**config.mk**
```make
export PLATFORM = ihp-sg13g2
export DESIGN_NAME = pic_gpio_cond
export DESIGN_NICKNAME = d
export VERILOG_FILES = /design/src/rtl/pic_gpio_pkg.sv /design/src/rtl/pic_gpio_sync2.sv /design/src/rtl/pic_gpio_cond.sv
export SDC_FILE = /design/constraint.sdc
export NUM_CORES = 1
export LEC_CHECK = 0
export BUFFER_PORTS_ARGS = -buffer_cell sg13g2_buf_1
export CAP_MARGIN = 20
export CORE_UTILIZATION = 57
export CTS_BUF_LIST = sg13g2_buf_4
export DETAILED_ROUTE_END_ITERATION = 10
export PLACE_DENSITY = 0.83
export SLEW_MARGIN = 20
export SYNTH_ARGS = -nofsm -noshare
export SYNTH_HDL_FRONTEND = slang
export SYNTH_SLANG_ARGS = --single-unit
```
**constraint.sdc**
```tcl
create_clock -name clk -period 1.1 [get_ports clk]
set_input_delay 0.275 -clock clk [delete_from_list [all_inputs] [get_ports clk]]
set_output_delay 0.275 -clock clk [all_outputs]
set_load 0.01 [all_outputs]
```
**src/rtl/pic_gpio_pkg.sv**
```systemverilog
// pic_gpio_pkg: shared constants for the GPIO input conditioner.
// This package holds the register address map and the width of the
// per-bit debounce counter.
package pic_gpio_pkg;

  localparam logic [1:0] PIC_GPIO_REG_FILT    = 2'd0;
  localparam logic [1:0] PIC_GPIO_REG_STATUS  = 2'd1;
  localparam logic [1:0] PIC_GPIO_REG_RISE_EN = 2'd2;
  localparam logic [1:0] PIC_GPIO_REG_FALL_EN = 2'd3;

  // The per-bit debounce counter must be able to hold DEB_TICKS values up to 15.
  localparam int PIC_GPIO_CNT_W = 4;

endpackage

```
**src/rtl/pic_gpio_sync2.sv**
```systemverilog
// pic_gpio_sync2: two-flop synchroniser for a bus of independent raw inputs.
// Each bit is synchronised on its own, with no coherence between bits.
module pic_gpio_sync2 #(
  parameter int WIDTH = 16
) (
  input  logic             clk,
  input  logic             reset_n,
  input  logic [WIDTH-1:0] raw,
  output logic [WIDTH-1:0] sync
);

  logic [WIDTH-1:0] meta;

  // Two-stage capture. The first stage may go metastable; the second stage gives it a cycle to resolve.
  always_ff @(posedge clk or negedge reset_n) begin
    if (!reset_n) begin
      meta <= '0;
      sync <= '0;
    end else begin
      // NOTE: non-blocking assignments keep this a two-flop shift chain; blocking would collapse it to one flop.
      meta <= raw;
      sync <= meta;
    end
  end

endmodule

```
**src/rtl/pic_gpio_cond.sv**
```systemverilog
// pic_gpio_cond: GPIO input conditioner.
// This block synchronises the pins, optionally debounces them, and detects edges into a W1C status register with a level irq.
// Defining PIC_GPIO_COND_DEBOUNCE_EN builds the prescaler and the per-bit debounce counters.
// Without that macro, gpio_filt follows the synchronised pins with one register of delay.
module pic_gpio_cond
  import pic_gpio_pkg::*;
#(
  parameter int WIDTH     = 16,
  parameter int PRESCALE  = 1000,
  parameter int DEB_TICKS = 4
) (
  input  logic             clk,
  input  logic             reset_n,
  input  logic [WIDTH-1:0] pin_in,
  output logic [WIDTH-1:0] gpio_filt,
  input  logic [1:0]       addr,
  input  logic [WIDTH-1:0] wdata,
  input  logic             wen,
  input  logic             ren,
  output logic [WIDTH-1:0] rdata,
  output logic             ready,
  output logic             irq
);

  // Elaboration-time range checks on the parameters.
  if (PRESCALE < 2 || PRESCALE > 65535) begin : g_bad_prescale
    $error("pic_gpio_cond: PRESCALE out of range 2..65535");
  end
  if (DEB_TICKS < 1 || DEB_TICKS > 15) begin : g_bad_deb_ticks
    $error("pic_gpio_cond: DEB_TICKS out of range 1..15");
  end

  logic [WIDTH-1:0] sync;
  logic [WIDTH-1:0] filt_q;
  logic [WIDTH-1:0] status;
  logic [WIDTH-1:0] rise_en;
  logic [WIDTH-1:0] fall_en;
  logic [WIDTH-1:0] edge_set;
  logic [WIDTH-1:0] w1c_mask;
  logic [WIDTH-1:0] reg_val;

  pic_gpio_sync2 #(.WIDTH(WIDTH)) u_sync (
    .clk     (clk),
    .reset_n (reset_n),
    .raw     (pin_in),
    .sync    (sync)
  );

`ifdef PIC_GPIO_COND_DEBOUNCE_EN
  localparam int PRE_W = $clog2(PRESCALE);
  localparam logic [PRE_W-1:0]          PRE_LAST = PRE_W'(PRESCALE - 1);
  localparam logic [PIC_GPIO_CNT_W-1:0] DEB_LIM  = PIC_GPIO_CNT_W'(DEB_TICKS);

  logic [PRE_W-1:0]                     presc;
  logic                                 tick;
  logic [WIDTH-1:0][PIC_GPIO_CNT_W-1:0] cnt;

  assign tick = (presc == PRE_LAST);

  // Shared prescaler. It counts 0..PRESCALE-1, and tick is high during the last count.
  always_ff @(posedge clk or negedge reset_n) begin
    if (!reset_n)  presc <= '0;
    else if (tick) presc <= '0;
    else           presc <= presc + PRE_W'(1);
  end

  // Per-bit debounce. A bit must disagree with gpio_filt for DEB_TICKS ticks in a row before it is accepted.
  always_ff @(posedge clk or negedge reset_n) begin
    if (!reset_n) begin
      // NOTE: the counter array is ordinary state, so it is reset; a reset clears any debounce count in progress.
      cnt       <= '0;
      gpio_filt <= '0;
    end else begin
      for (int i = 0; i < WIDTH; i++) begin
        if (sync[i] == gpio_filt[i]) begin
          cnt[i] <= '0;
        end else if (tick) begin
          if (cnt[i] + PIC_GPIO_CNT_W'(1) == DEB_LIM) begin
            gpio_filt[i] <= sync[i];
            cnt[i]       <= '0;
          end else begin
            cnt[i] <= cnt[i] + PIC_GPIO_CNT_W'(1);
          end
        end
      end
    end
  end
`else
  // No debounce: one register stage after the synchroniser.
  always_ff @(posedge clk or negedge reset_n) begin
    if (!reset_n) gpio_filt <= '0;
    else          gpio_filt <= sync;
  end
`endif

  // Edge sources and the W1C mask, decoded in the current cycle.
  always_comb begin
    edge_set = (gpio_filt & ~filt_q & rise_en) | (~gpio_filt & filt_q & fall_en);
    w1c_mask = (wen && addr == PIC_GPIO_REG_STATUS) ? wdata : '0;
  end

  // Register read mux.
  always_comb begin
    // NOTE: assigning a default first means every path drives reg_val, so no latch is inferred.
    reg_val = '0;
    case (addr)
      PIC_GPIO_REG_FILT:    reg_val = gpio_filt;
      PIC_GPIO_REG_STATUS:  reg_val = status;
      PIC_GPIO_REG_RISE_EN: reg_val = rise_en;
      PIC_GPIO_REG_FALL_EN: reg_val = fall_en;
      default:              reg_val = '0;
    endcase
  end

  // Edge history, edge status (a new edge wins over a W1C clear), and the enable registers.
  always_ff @(posedge clk or negedge reset_n) begin
    if (!reset_n) begin
      filt_q  <= '0;
      status  <= '0;
      rise_en <= '0;
      fall_en <= '0;
    end else begin
      filt_q <= gpio_filt;
      status <= (status & ~w1c_mask) | edge_set;
      if (wen && addr == PIC_GPIO_REG_RISE_EN) rise_en <= wdata;
      if (wen && addr == PIC_GPIO_REG_FALL_EN) fall_en <= wdata;
    end
  end

  // Access acknowledge. The read data is sampled before any write in the same cycle takes effect.
  always_ff @(posedge clk or negedge reset_n) begin
    if (!reset_n) begin
      ready <= 1'b0;
      rdata <= '0;
    end else begin
      ready <= wen | ren;
      rdata <= ren ? reg_val : '0;
    end
  end

  assign irq = |status;

endmodule

```
==> results, run 1 <==
- The maximum clock insertion buffer count is 3.
- The tapcell count is 0.
- The peak supply drop is approximately 22000 µV.
- The count of endpoints failing hold in the final timing report is 0.
- Max-cap violations in this run came to 0.
- The number of antenna diodes in the final layout is 0.
- The TritonCTS clock tree is done.
- For this design the static power due to leakage is 352.4 nW.
- The post-detailed-route DRC marker count is 0.
- For the worst setup path, the data required time is just over 0.8 ns.
- The routed design uses 5.760 mm of Metal3 wire.
- The slowest stage of the critical path belongs to the cell sg13g2_dfrbpq_2.
- The routed layout has about 3100 vias.
- Row generation in the floorplan step produced 32 rows.
- Of the total power, the clock network draws 0.267.
- The share of total power dissipated in combinational logic is 0.070.
- The most common cell in the netlist is sg13g2_dfrbpq_1.
- The routability congestion estimate from global placement is around 0.5.
- The tree is rooted in a sg13g2_buf_4.
- STA classifies the critical path startpoint as a flop.
- The I/O pin count is between 70 and 80.
- The via count of the first global-routing pass is 3251.
- The number of filler cells placed in the layout is just under 600.
- In this run the critical register-to-register path is launched from status[7].
- From left edge to right edge, the die measures roughly 160 µm.
- The sequential cells in the finished layout cover a total of roughly 6300 µm².
- The fraction of Metal3 tracks used by global routing is 0.1105.
- Synthesis produced a netlist with a net count of 350.
- The most used flip-flop cell after synthesis is sg13g2_dfrbpq_1.
- Summed over all nets, the half-perimeter wirelength after detailed placement is slightly above 10 mm.
- The later-pin clock latency in the skew report is roughly 0.38 ns.
- The max-fanout violation count is 1.
- The core region is around 15000 µm².
- The checks that failed: fanout limit, setup timing.
- The initial core utilization is 0.5850.
- The total routed wirelength is ~15 mm.
- The overall overflow remaining after global route is 0.
- The register-to-register path setup slack is 0.39 ns.
- The multi-input combinational cell area is approximately 2200 µm².
- The number of buffers added on ports is between 70 and 80.
- The worst relative slew slack is 0.9121.
- The detail route stage leaves a number of antenna-violating nets equal to 0.
- The number of antenna violations at the first check in global routing came to 0.
- The post-CTS clock slew at the launch and capture registers of the worst setup and hold paths is ~0.040 ns.
- The launch point of the worst hold path is wdata[0].
- The classification of the worst setup path is flop to primary output.
- The number of clock buffers added by TritonCTS is between 40 and 50.
- After synthesis the cells add up to around 8700 µm².
- The via density per instance is between 6 and 7.
- The area overhead of the layout relative to synthesis is 22.05%.
- For this design the total switching power over the nets is around 1.8 mW.
- Of the cells placed in the final design, the portion with a size suffix greater than 1 is 0.1831.
- The Metal4 wire length is about 500 µm.
- For this design, the sink count on the clock tree is ~130.
- The count of unique library cells instantiated by Yosys is 19.
- The share of the cycle needed by the critical path after routing is 1.187.
- The share of the Yosys chip area taken by registers is 0.7240.
- For this run, the detailed router's first-pass iteration total came to 4.
- For the pin with the worst max-slew slack, the measured transition is about 0.22 ns.
- In this run the mean area of a mapped cell was about 28 µm².
- The maximum number of pins on one net before global-route repair is 17.
- Static timing analysis puts the maximum clock frequency at approximately 770 MHz.
- The area of the die is about 25000 µm².
- STA classifies the critical path endpoint as a primary output.
- The Metal2 usage in global routing is 0.2231.
- The commonest cells after synthesis are sg13g2_dfrbpq_1, sg13g2_nand3b_1, sg13g2_o21ai_1, sg13g2_nand3_1.
- For this run, global-route usage on Metal4 was measured as 0.002140.
- The height of the die is between 150 and 200 µm.
- Dividing the detail-routed wire length by the instance count gives 29.98 µm.
- The H-tree was split into 5 levels.
- The signal on the critical path passes through nor4_2 -> nand4_1 -> buf_2.
- In the synthesized netlist, the number of instances is 312.
- Of the total power, the share spent switching nets is 0.1661.
- The total count of max-transition violations in the final report is 0.
- Setup repair after global routing could not meet its margin everywhere.
- The terminating pin of the worst hold path is rise_en[0].
- The internal power of the cells totals 8.857 mW.
- The global-route usage over all layers is 0.08040.
- Along the worst hold path, the cell count comes to 2.
- The share of total power in sequential cells is 0.664.
- Of the post-synthesis cell area, the dominant cell type holds 0.7240.
- The wire length the detailed router placed on Metal2 is just over 8 mm.
- Along the worst path, the maximum fanout reaches 3.
- The power per cell area is around 1000 nW/µm².
- For this run, the number of Yosys warnings is 1.
- In the post-route analysis, the smallest setup slack over all paths is -0.2057 ns.
- Data on the critical path arrives at its endpoint at 1.03 ns.
- The number of register bits inferred by synthesis is roughly 130.
- The setup-violating endpoint count in the final report is 1.
- The worst path in the final design needs a cycle of between 1 and 1.5 ns, including I/O delays and setup.
- The wire length of the first global-routing pass is approximately 23 mm.
- Measured in cells, the most critical reg-to-reg path has a length of 4.
- For this run, the post-layout net count is around 530.
- The worst clock skew on the final layout is around 0.014 ns.
- The DRC violation total after the first TritonRoute iteration is a little under 200.
- By area the synthesized netlist is led by sg13g2_dfrbpq_1, sg13g2_mux4_1, sg13g2_nand3b_1.
- The global routing stage identified its most utilized layer as Metal2.
- The peak per-stage delay on the critical path is about 0.20 ns.
- The end of the worst register-to-register path is rdata[7].
- The kind of path behind the tightest hold check is primary input to flop.
- Measured on the finished design, the core utilization comes to 0.7140.
- The setup TNS after final layout is -0.2057 ns.
- The largest total area in the synthesized netlist belongs to sg13g2_dfrbpq_1.
- The run finished, with violations left.
==> placed cells by master (no fill, tap or decap) <==
master                  n
sg13g2_dlygate4sd3_1   16
sg13g2_buf_1           93
sg13g2_nand2_1         16
sg13g2_inv_1           17
sg13g2_nor2_2           1
sg13g2_buf_4           52
sg13g2_buf_2           14
sg13g2_buf_8           11
sg13g2_or2_1            1
sg13g2_nor4_2           4
sg13g2_and2_1          16
sg13g2_nand4_1          1
sg13g2_nand3_1         17
sg13g2_dfrbpq_1       123
sg13g2_nand3b_1        33
sg13g2_o21ai_1         32
sg13g2_mux2_1          16
sg13g2_mux4_1          16
sg13g2_dfrbpq_2         6
sg13g2_nand2_2          1
==> layer usage <==
| metal | vias up | part of all wire |
|---|---|---|
| Metal3 | 72 | 0.40 |
| Metal5 | - | 0 |
| Metal4 | 0 | 0.035 |
| Metal1 | 1580 | - |
| Metal2 | 1398 | 0.57 |
==> timing repair <==
item	4_1_cts	5_1_grt
hold buffers	16	0
hold endpoints to repair	16	0
setup buffers	2	1
setup endpoints to repair	1	1
pin swaps	3	3
gates resized for setup	8	3
==> power groups by stage <==
stage | Sequential, mW | Combinational (mW) | Clock [mW]
2_1_floorplan | 7.02 | 0.396 | 0
3_3_place_gp | 7.06 | 0.653 | 0
3_5_place_dp | 7.08 | 0.685 | 0
4_1_cts | 7.04 | 0.736 | 2.86
5_1_grt | 7.08 | 0.813 | 3.09
6_report | 7.05 | 0.739 | 2.84
==> area by class of cell <==
type / count / share of cell area
Sequential cell: 129 / 0.5942
Clock buffer: 49 / 0.06676
Inverter: 16 / 0.008174
Clock inverter: 1 / 0.0005109
Multi-Input combinational cell: 154 / 0.2021
Timing Repair Buffer: 137 / 0.1282
==> worst max-delay path: cells and delay by family, from the launching register on <==
family / cells / cell delay (ns)
buffers and inverters: 1 / 0.12
AND/OR/NAND/NOR: 2 / 0.34
flip-flops: 1 / 0.20
==> cells by family after synthesis <==
family,synth area share
compound gates,0.03326
simple gates,0.1054
mux,0.1031
flops,0.7240
buf+inv,0.03430
==> registers in the layout, indices dropped and copies added (netlist names) <==
signal,cells
u_sync.sync,16
status,16
rise_en,16
rdata,16
ready,1
gpio_filt,16
u_sync.meta,16
filt_q,16
fall_en,16
==> how the worst max path moves through the flow <==
stage,start,to,slack [ns]
3_3_place_gp,addr[1],rise_en[13],0.01
2_1_floorplan,addr[1],rise_en[14],0.16
5_1_grt,status[6],irq,-0.32
4_1_cts,status[7],irq,-0.26
3_5_place_dp,reset_n,filt_q[7],0.000005
6_report,status[12],irq,-0.21
==> metrics by stage <==
step           cell area (µm²)  setup WS [ns]  total power, mW  hold slack (ns)  instances
2_1_floorplan             8729         0.1570            7.418           0.1836        312
3_3_place_gp              9591        0.01042            7.712           0.1836        416
3_5_place_dp              9598    0.000005107            7.765           0.1842        417
4_1_cts                  10630        -0.2568            10.63          0.08317        485
5_1_grt                  10650        -0.3187            10.98          0.06553        486
6_report                 10650        -0.2057            10.62           0.1014        486
Power figures use the tool's default switching activity.
==> run 2: changes to the inputs <==
- BUFFER_PORTS_ARGS: -buffer_cell sg13g2_buf_1 -> -buffer_cell sg13g2_buf_2
- PLACE_DENSITY: 0.83 -> unset
- PLACE_DENSITY_LB_ADDON: unset -> 0.2
==> run 2 against run 1 <==
The run still ends with fanout limit, setup timing unresolved. Total power down 0.66%. Utilization decreased by 0.35 points. Clock power fell by 2%. Clock skew hardly changed. Critical path depth did not move. Cell count is 1.2% lower. Register-to-register slack gained 0.05 ns. Clock-buffer cell count did not move. Largest power group unchanged. Wire length down 4.4%.
==> results, run 2 (synthesis results as in run 1) <==
- For this run, the total global-route usage over all layers was measured as 0.07881.
- The power per cell area is ~1000 nW/µm².
- The peak per-stage delay on the critical path is 0.20 ns.
- The routed length per instance is slightly below 30 µm.
- Of the total power, combinational logic draws 0.069.
- STA classifies the critical path endpoint as a primary output.
- The cell leakage power is 348.9 nW.
- STA puts the critical path data required time at around 0.8 ns.
- Before antenna repair, the detailed router went through 4 iterations.
- Dividing the final minimum period by the clock period gives 1.196.
- Setup repair after global routing could not meet its margin everywhere.
- Across the run, the number of max-cap violations was 0.
- At the end of the flow, the number of nets in the layout was about 520.
- Across all setup checks in the final design, the least slack found is -0.2161 ns.
- For this floorplan the total number of well-tap instances is 0.
- The I/O pin count is 72.
- The number of buffers added on ports is just over 70.
- The peak supply drop is slightly above 8000 µV.
- The die is 158.8 µm tall.
- The net switching power figure is between 1.5 and 2 mW.
- The post-route minimum period is 1.316 ns.
- For the worst setup path, the data arrival time is 1.04 ns.
- The via count of the first global-routing pass was approximately 3300.
- On the critical path the largest part of the delay comes from simple AND/OR/NAND/NOR gates.
- The maximum clock insertion buffer count is 3.
- The worst relative slew slack is 0.9072.
- The classification of the worst setup path is flop to primary output.
- STA classifies the critical path startpoint as a flop.
- The overall power of the completed layout is ~11 mW.
- Of the total power, the share spent switching nets is 0.1601.
- The count of endpoints failing hold in the final timing report was 0.
- For the worst-skew pair, the clock arrives at the later sink with an insertion delay of about 0.38 ns.
- CTS placed an instance of sg13g2_buf_4 at the clock tree root.
- The initial utilization of the core area, before any placement, comes to 0.5850.
- The total count of max-transition violations in the final report is 0.
- The finished layout holds 480 standard cells, fillers aside.
- The DRC violation total after the first TritonRoute iteration is around 120.
- The multi-input combinational cell area is between 2000 and 2500 µm².
- The share of total power dissipated in the clock network is 0.264.
- The critical path goes through nor4_2 -> nand4_1 -> buf_2.
- The fraction of layout instances using a drive strength above 1 is 0.3146.
- The total inserted antenna cells is 0.
- Wires add up to approximately 14 mm.
- Across the routed clock network, the largest skew measured is about 0.014 ns.
- Of the total power, registers draw 0.668.
- Detailed placement ended at an HPWL of between 9 and 10 mm.
- The flow ran to the end, but the final reports show violations.
- The setup TNS after final layout is -0.2161 ns.
- The slowest cell on the critical path is sg13g2_dfrbpq_1.
- The post-CTS clock slew at the launch and capture registers of the worst setup and hold paths is about 0.040 ns.
- The upper clock frequency limit is 759.8 MHz.
- The number of sinks on the clock net is ~130.
- The first global-routing pass estimated roughly 23 mm of wire.
- In the layout the commonest cells are sg13g2_dfrbpq_1, sg13g2_buf_2, sg13g2_buf_4.
- The via count of the routed design is roughly 2900.
- The area overhead of the layout relative to synthesis is 21.45%.
- Of all nets on the critical path, the largest fanout is 3.
- The actual transition at the worst max-transition pin is between 0.2 and 0.25 ns.
- The internal power of the cells totals around 9 mW.
- The flip-flop and latch area is about 6300 µm².
- The via density per instance is 6.092.
- The H-tree depth reported by CTS is 5.
- The maximum number of pins on one net before global-route repair is 17.
- The number of antenna violations at the first check in global routing is 0.
- The number of buffers and inverters on the critical path is 1.
- The count of placed standard cells including taps is 412.
- The routability congestion estimate from global placement is 0.4878.
- The checks that failed: fanout limit, setup timing.
- The core area is 14920 µm².
- The total clock buffers created by CTS is 49.
- The tightest min-delay check is of the primary input to flop type.
- The remaining antenna violation count is 0.
- In this run the horizontal extent of the chip is between 150 and 200 µm.
- The setup-violating endpoint count in the final report is 1.
- After filler insertion, the fill cell instance count of the layout stands at ~630.
- In the routed design, unresolved DRC markers number 0.
- In this run the register-to-register setup slack is 0.44 ns.
- The max-fanout violation count is 1.
- TritonCTS built the clock tree.
- The commonest non-fill, non-tap cell in the layout is sg13g2_dfrbpq_1.
- The die covers approximately 25000 µm².
- The floorplan has 32 rows.
- Hold is met by ~0.073 ns.
- For this run the aggregate overflow at the end of global routing stands at 0.
[run 2: repair_timing]
action	in CTS	in global routing
endpoints found under the setup margin	1	1
resized for setup	8	2
setup buffers	1	1
pin swaps	3	4
hold buffers	16	0
hold endpoints to repair	16	0
[run 2: layout make-up]
cell class,count,share of cell area
clock inverters,1,0.0005134
multi-input cells,154,0.2031
clock buffers,49,0.06709
repair buffers,131,0.1239
inverters,16,0.008215
flip-flops and latches,129,0.5971
[run 2: layer usage]
metal,vias up,global-route usage,wire length (µm)
Metal1,1557,-,-
Metal2,1326,0.2076,7771
Metal4,0,0.001070,223
Metal5,-,0,0
Metal3,41,0.1176,5938
[run 2: metrics by stage]
step / util / setup slack, ns / area (µm²)
after floorplan: - / 0.1570 / 8729
after global routing: 0.7105 / -0.3365 / 10600
after detailed placement: 0.6403 / 0.05216 / 9555
final: 0.7105 / -0.2161 / 10600
after global placement: 0.6403 / 0.04003 / 9555
after CTS: 0.7098 / -0.2700 / 10590
[run 2: worst paths after layout]
path,start,to,depth (start not counted)
max in group asynchronous,reset_n,gpio_filt[6],3
min in group asynchronous,reset_n,u_sync.meta[6],1
setup reg to reg,status[10],rdata[10],3
hold / removal,ren,rdata[15],2
setup / recovery,status[14],irq,3
hold reg to reg,u_sync.meta[1],u_sync.sync[1],0
[run 2: power by group through the flow]
stage / sequential [mW] / clock [mW] / combinational (mW)
4_1_cts: 7.04 / 2.82 / 0.729
3_5_place_dp: 7.07 / 0 / 0.685
6_report: 7.04 / 2.78 / 0.728
5_1_grt: 7.08 / 3.06 / 0.806
2_1_floorplan: 7.02 / 0 / 0.396
3_3_place_gp: 7.06 / 0 / 0.664
[run 2: worst register-to-register path, stage delays in order, from the launching register on]
cell             delay, ns
sg13g2_dfrbpq_2       0.19
sg13g2_buf_1          0.08
sg13g2_mux4_1         0.19
sg13g2_and2_1         0.08
==> run 3: changes to the inputs <==
- CORE_UTILIZATION: 57 -> 55
==> run 3 against run 2 <==
The run still ends with fanout limit, setup timing unresolved. Non-clock buffer count up 3. Worst setup slack better by 0.032 ns. Total power down 0.24%. Cell area up 0.14%. Utilization down 0.99 points. Worst hold slack better by 0.029 ns. Critical path depth unchanged. Sequential power about the same. Clock skew down 0.0060 ns. Via count up 0.17%. Clock-buffer cell count unchanged. Largest cell class unchanged. Largest power group unchanged.
==> results, run 3 (synthesis results as in run 1) <==
- The library cell used most frequently in the layout, excluding fill and tap cells, is sg13g2_dfrbpq_1.
- The total length of routed Metal3 wires is approximately 6 mm.
- STA classifies the critical path startpoint as a flop.
- Relative to the synthesized area, the layout overhead comes to 21.62%.
- The count of endpoints failing hold in the final timing report is 0.
- The number of filler cells placed in the layout is 650.
- The setup check on the worst reg-to-reg path leaves a slack of 0.42 ns.
- The kind of path behind the tightest hold check is primary input to flop.
- The number of antenna violations at the first check in global routing is 0.
- The routed length per instance is 28.24 µm.
- The checks that failed: fanout limit, setup timing.
- The upper clock frequency limit is 778.7 MHz.
- The die covers 25910 µm².
- Overall power consumption after layout is estimated at around 11 mW.
- The final worst setup slack is -0.1841 ns.
- The largest fanout on the critical path is 3.
- The via count of the routed design is 2929.
- The wire length of the first global-routing pass is approximately 22 mm.
- The critical path required time is just over 0.8 ns.
- In the final routing, the length of wire on Metal2 measures 7.497 mm.
- The DRC violation total after the first TritonRoute iteration is 116.
- The end of the worst register-to-register path is rdata[2].
- The peak supply drop is between 15000 and 20000 µV.
- The total routed wirelength is 13.64 mm.
- In the final layout, flip-flops and latches occupy roughly 6300 µm².
- The worst setup path is captured at a primary output.
- The number of buffers added on ports is between 70 and 80.
- The tool flagged a number of max-cap violations equal to 0.
- Data arrives at the worst endpoint at about 1 ns.
- The width of the chip is roughly 160 µm.
- Including well taps, the total number of placed cells is 415.
- In this run the standard cell core region covers 15150 µm².
- The maximum clock insertion buffer count is 3.
- After the flow finishes, the layout carries non-filler instances totaling between 400 and 500.
- The Metal4 wire length is between 100 and 150 µm.
- The utilization after layout is 0.7006.
- The worst hold path terminates at rdata[1].
- The H-tree depth reported by CTS is 5.
- The total count of max-transition violations in the final report is 0.
- The number of sinks on the clock net is 129.
- Detailed placement ended at an HPWL of roughly 10 mm.
- Entering global routing, the biggest net connects 17 pins.
- The I/O pin count is 72.
- The share of the cycle needed by the critical path after routing is 1.167.
- The post-CTS clock slew at the launch and capture registers of the worst setup and hold paths is about 0.030 ns.
- The row count is 32.
- For this run, design rule violations remaining after detail routing come to 0.
- The worst register-to-register path has a depth of 3.
- The worst relative slew slack is 0.9216.
- The critical path in this run is classified as flop to primary output.
- In this run the most critical hold path is launched from ren.
- The worst path in the final design needs a cycle of 1.284 ns, including I/O delays and setup.
- After detailed routing, the number of vias per cell comes to between 6 and 7.
- Setup repair after global routing could not meet its margin everywhere.
- The height of the die is between 150 and 200 µm.
- The fraction of layout instances using a drive strength above 1 is 0.3209.
- The finished cells cover around 11000 µm².
- The worst hold path passes through 2 cells.
- The max-fanout violation count is 1.
- The placed instances occupy a cell area of ~9600 µm².
- The cell at the root of the clock tree is sg13g2_buf_4.
- The total clock buffers created by CTS is approximately 50.
- The analysis attributes to cell leakage a power of between 300 and 400 nW.
- In the final layout, the multi-input gates occupy around 2200 µm².
- The power per cell area is around 990 nW/µm².
- The beginning of the worst register-to-register path is status[2].
- The final layout contains 522 nets.
- The first detailed-routing pass took 4 iterations.
- The flow ran to the end, but the final reports show violations.
- 0 antenna diodes ended up in the layout.
- The congestion estimate from routability-driven global placement came to about 0.49.
- The via count of the first global-routing pass is around 3300.
- In this run the remaining antenna-violating nets after routing total 0.
- The initial utilization of the core area, before any placement, comes to 0.5760.
- The global-route usage over all layers is 0.07485.
- At the pin with the least slew margin, the transition time is 0.1967 ns.
- The TritonCTS clock tree is done.
- The clock reaches the later pin of the worst-skew pair after 0.37 ns.
- During tapcell insertion the tool placed 0 well taps.
- Setup violations remaining at the end of the flow were counted as 1.
- Across the routed clock network, the largest skew measured is approximately 0.0082 ns.
- In the layout the commonest cells are sg13g2_dfrbpq_1, sg13g2_buf_2, sg13g2_buf_4.
- The overall overflow remaining after global route is 0.
## run 3: critical path, stage by stage, from the launching register on
cell             delay [ns]
sg13g2_dfrbpq_2        0.20
sg13g2_nor4_2          0.16
sg13g2_nand4_1         0.16
sg13g2_buf_2           0.12
## run 3: per-layer routing
metal   track usage  share of wire
Metal2       0.1888           0.55
Metal3       0.1178           0.44
Metal4     0.001048         0.0087
Metal5            0              0
## run 3: layout make-up
cell class,count,share of cell area
clock inverters,1,0.0005127
multi-input cells,154,0.2029
flip-flops and latches,129,0.5963
clock buffers,49,0.06700
repair buffers,134,0.1251
inverters,16,0.008204
## run 3: how the worst max path moves through the flow
stage	start	end	cells after the start	slack, ns
after floorplan	addr[1]	rise_en[14]	5	0.16
after global placement	status[11]	irq	3	0.08
after detailed placement	addr[1]	status[7]	5	0.03
after CTS	status[0]	irq	3	-0.23
after global routing	status[0]	irq	3	-0.30
final	status[7]	irq	3	-0.18
## run 3: timing repair
action                     in CTS  in global routing
setup endpoints to repair       1                  1
gates cloned                    0                  0
pin swaps                       3                  3
gates resized for setup         8                  2
hold endpoints to repair       16                  0
hold buffers                   16                  0
setup buffers                   1                  1
## run 3: report_power, final
part / switching [mW] / total [mW] / internal (mW)
registers: 0.217 / 7.04 / 6.82
clock network: 1.15 / 2.77 / 1.62
logic: 0.300 / 0.721 / 0.421
## run 3: metrics by stage
stage | setup WS, ns | setup TNS (ns) | hold WS, ns
2_1_floorplan | 0.1570 | 0 | 0.1836
3_3_place_gp | 0.08102 | 0 | 0.1837
3_5_place_dp | 0.02797 | 0 | 0.1842
4_1_cts | -0.2261 | -0.2261 | 0.08516
5_1_grt | -0.2968 | -0.2968 | 0.05938
6_report | -0.1841 | -0.1841 | 0.1013
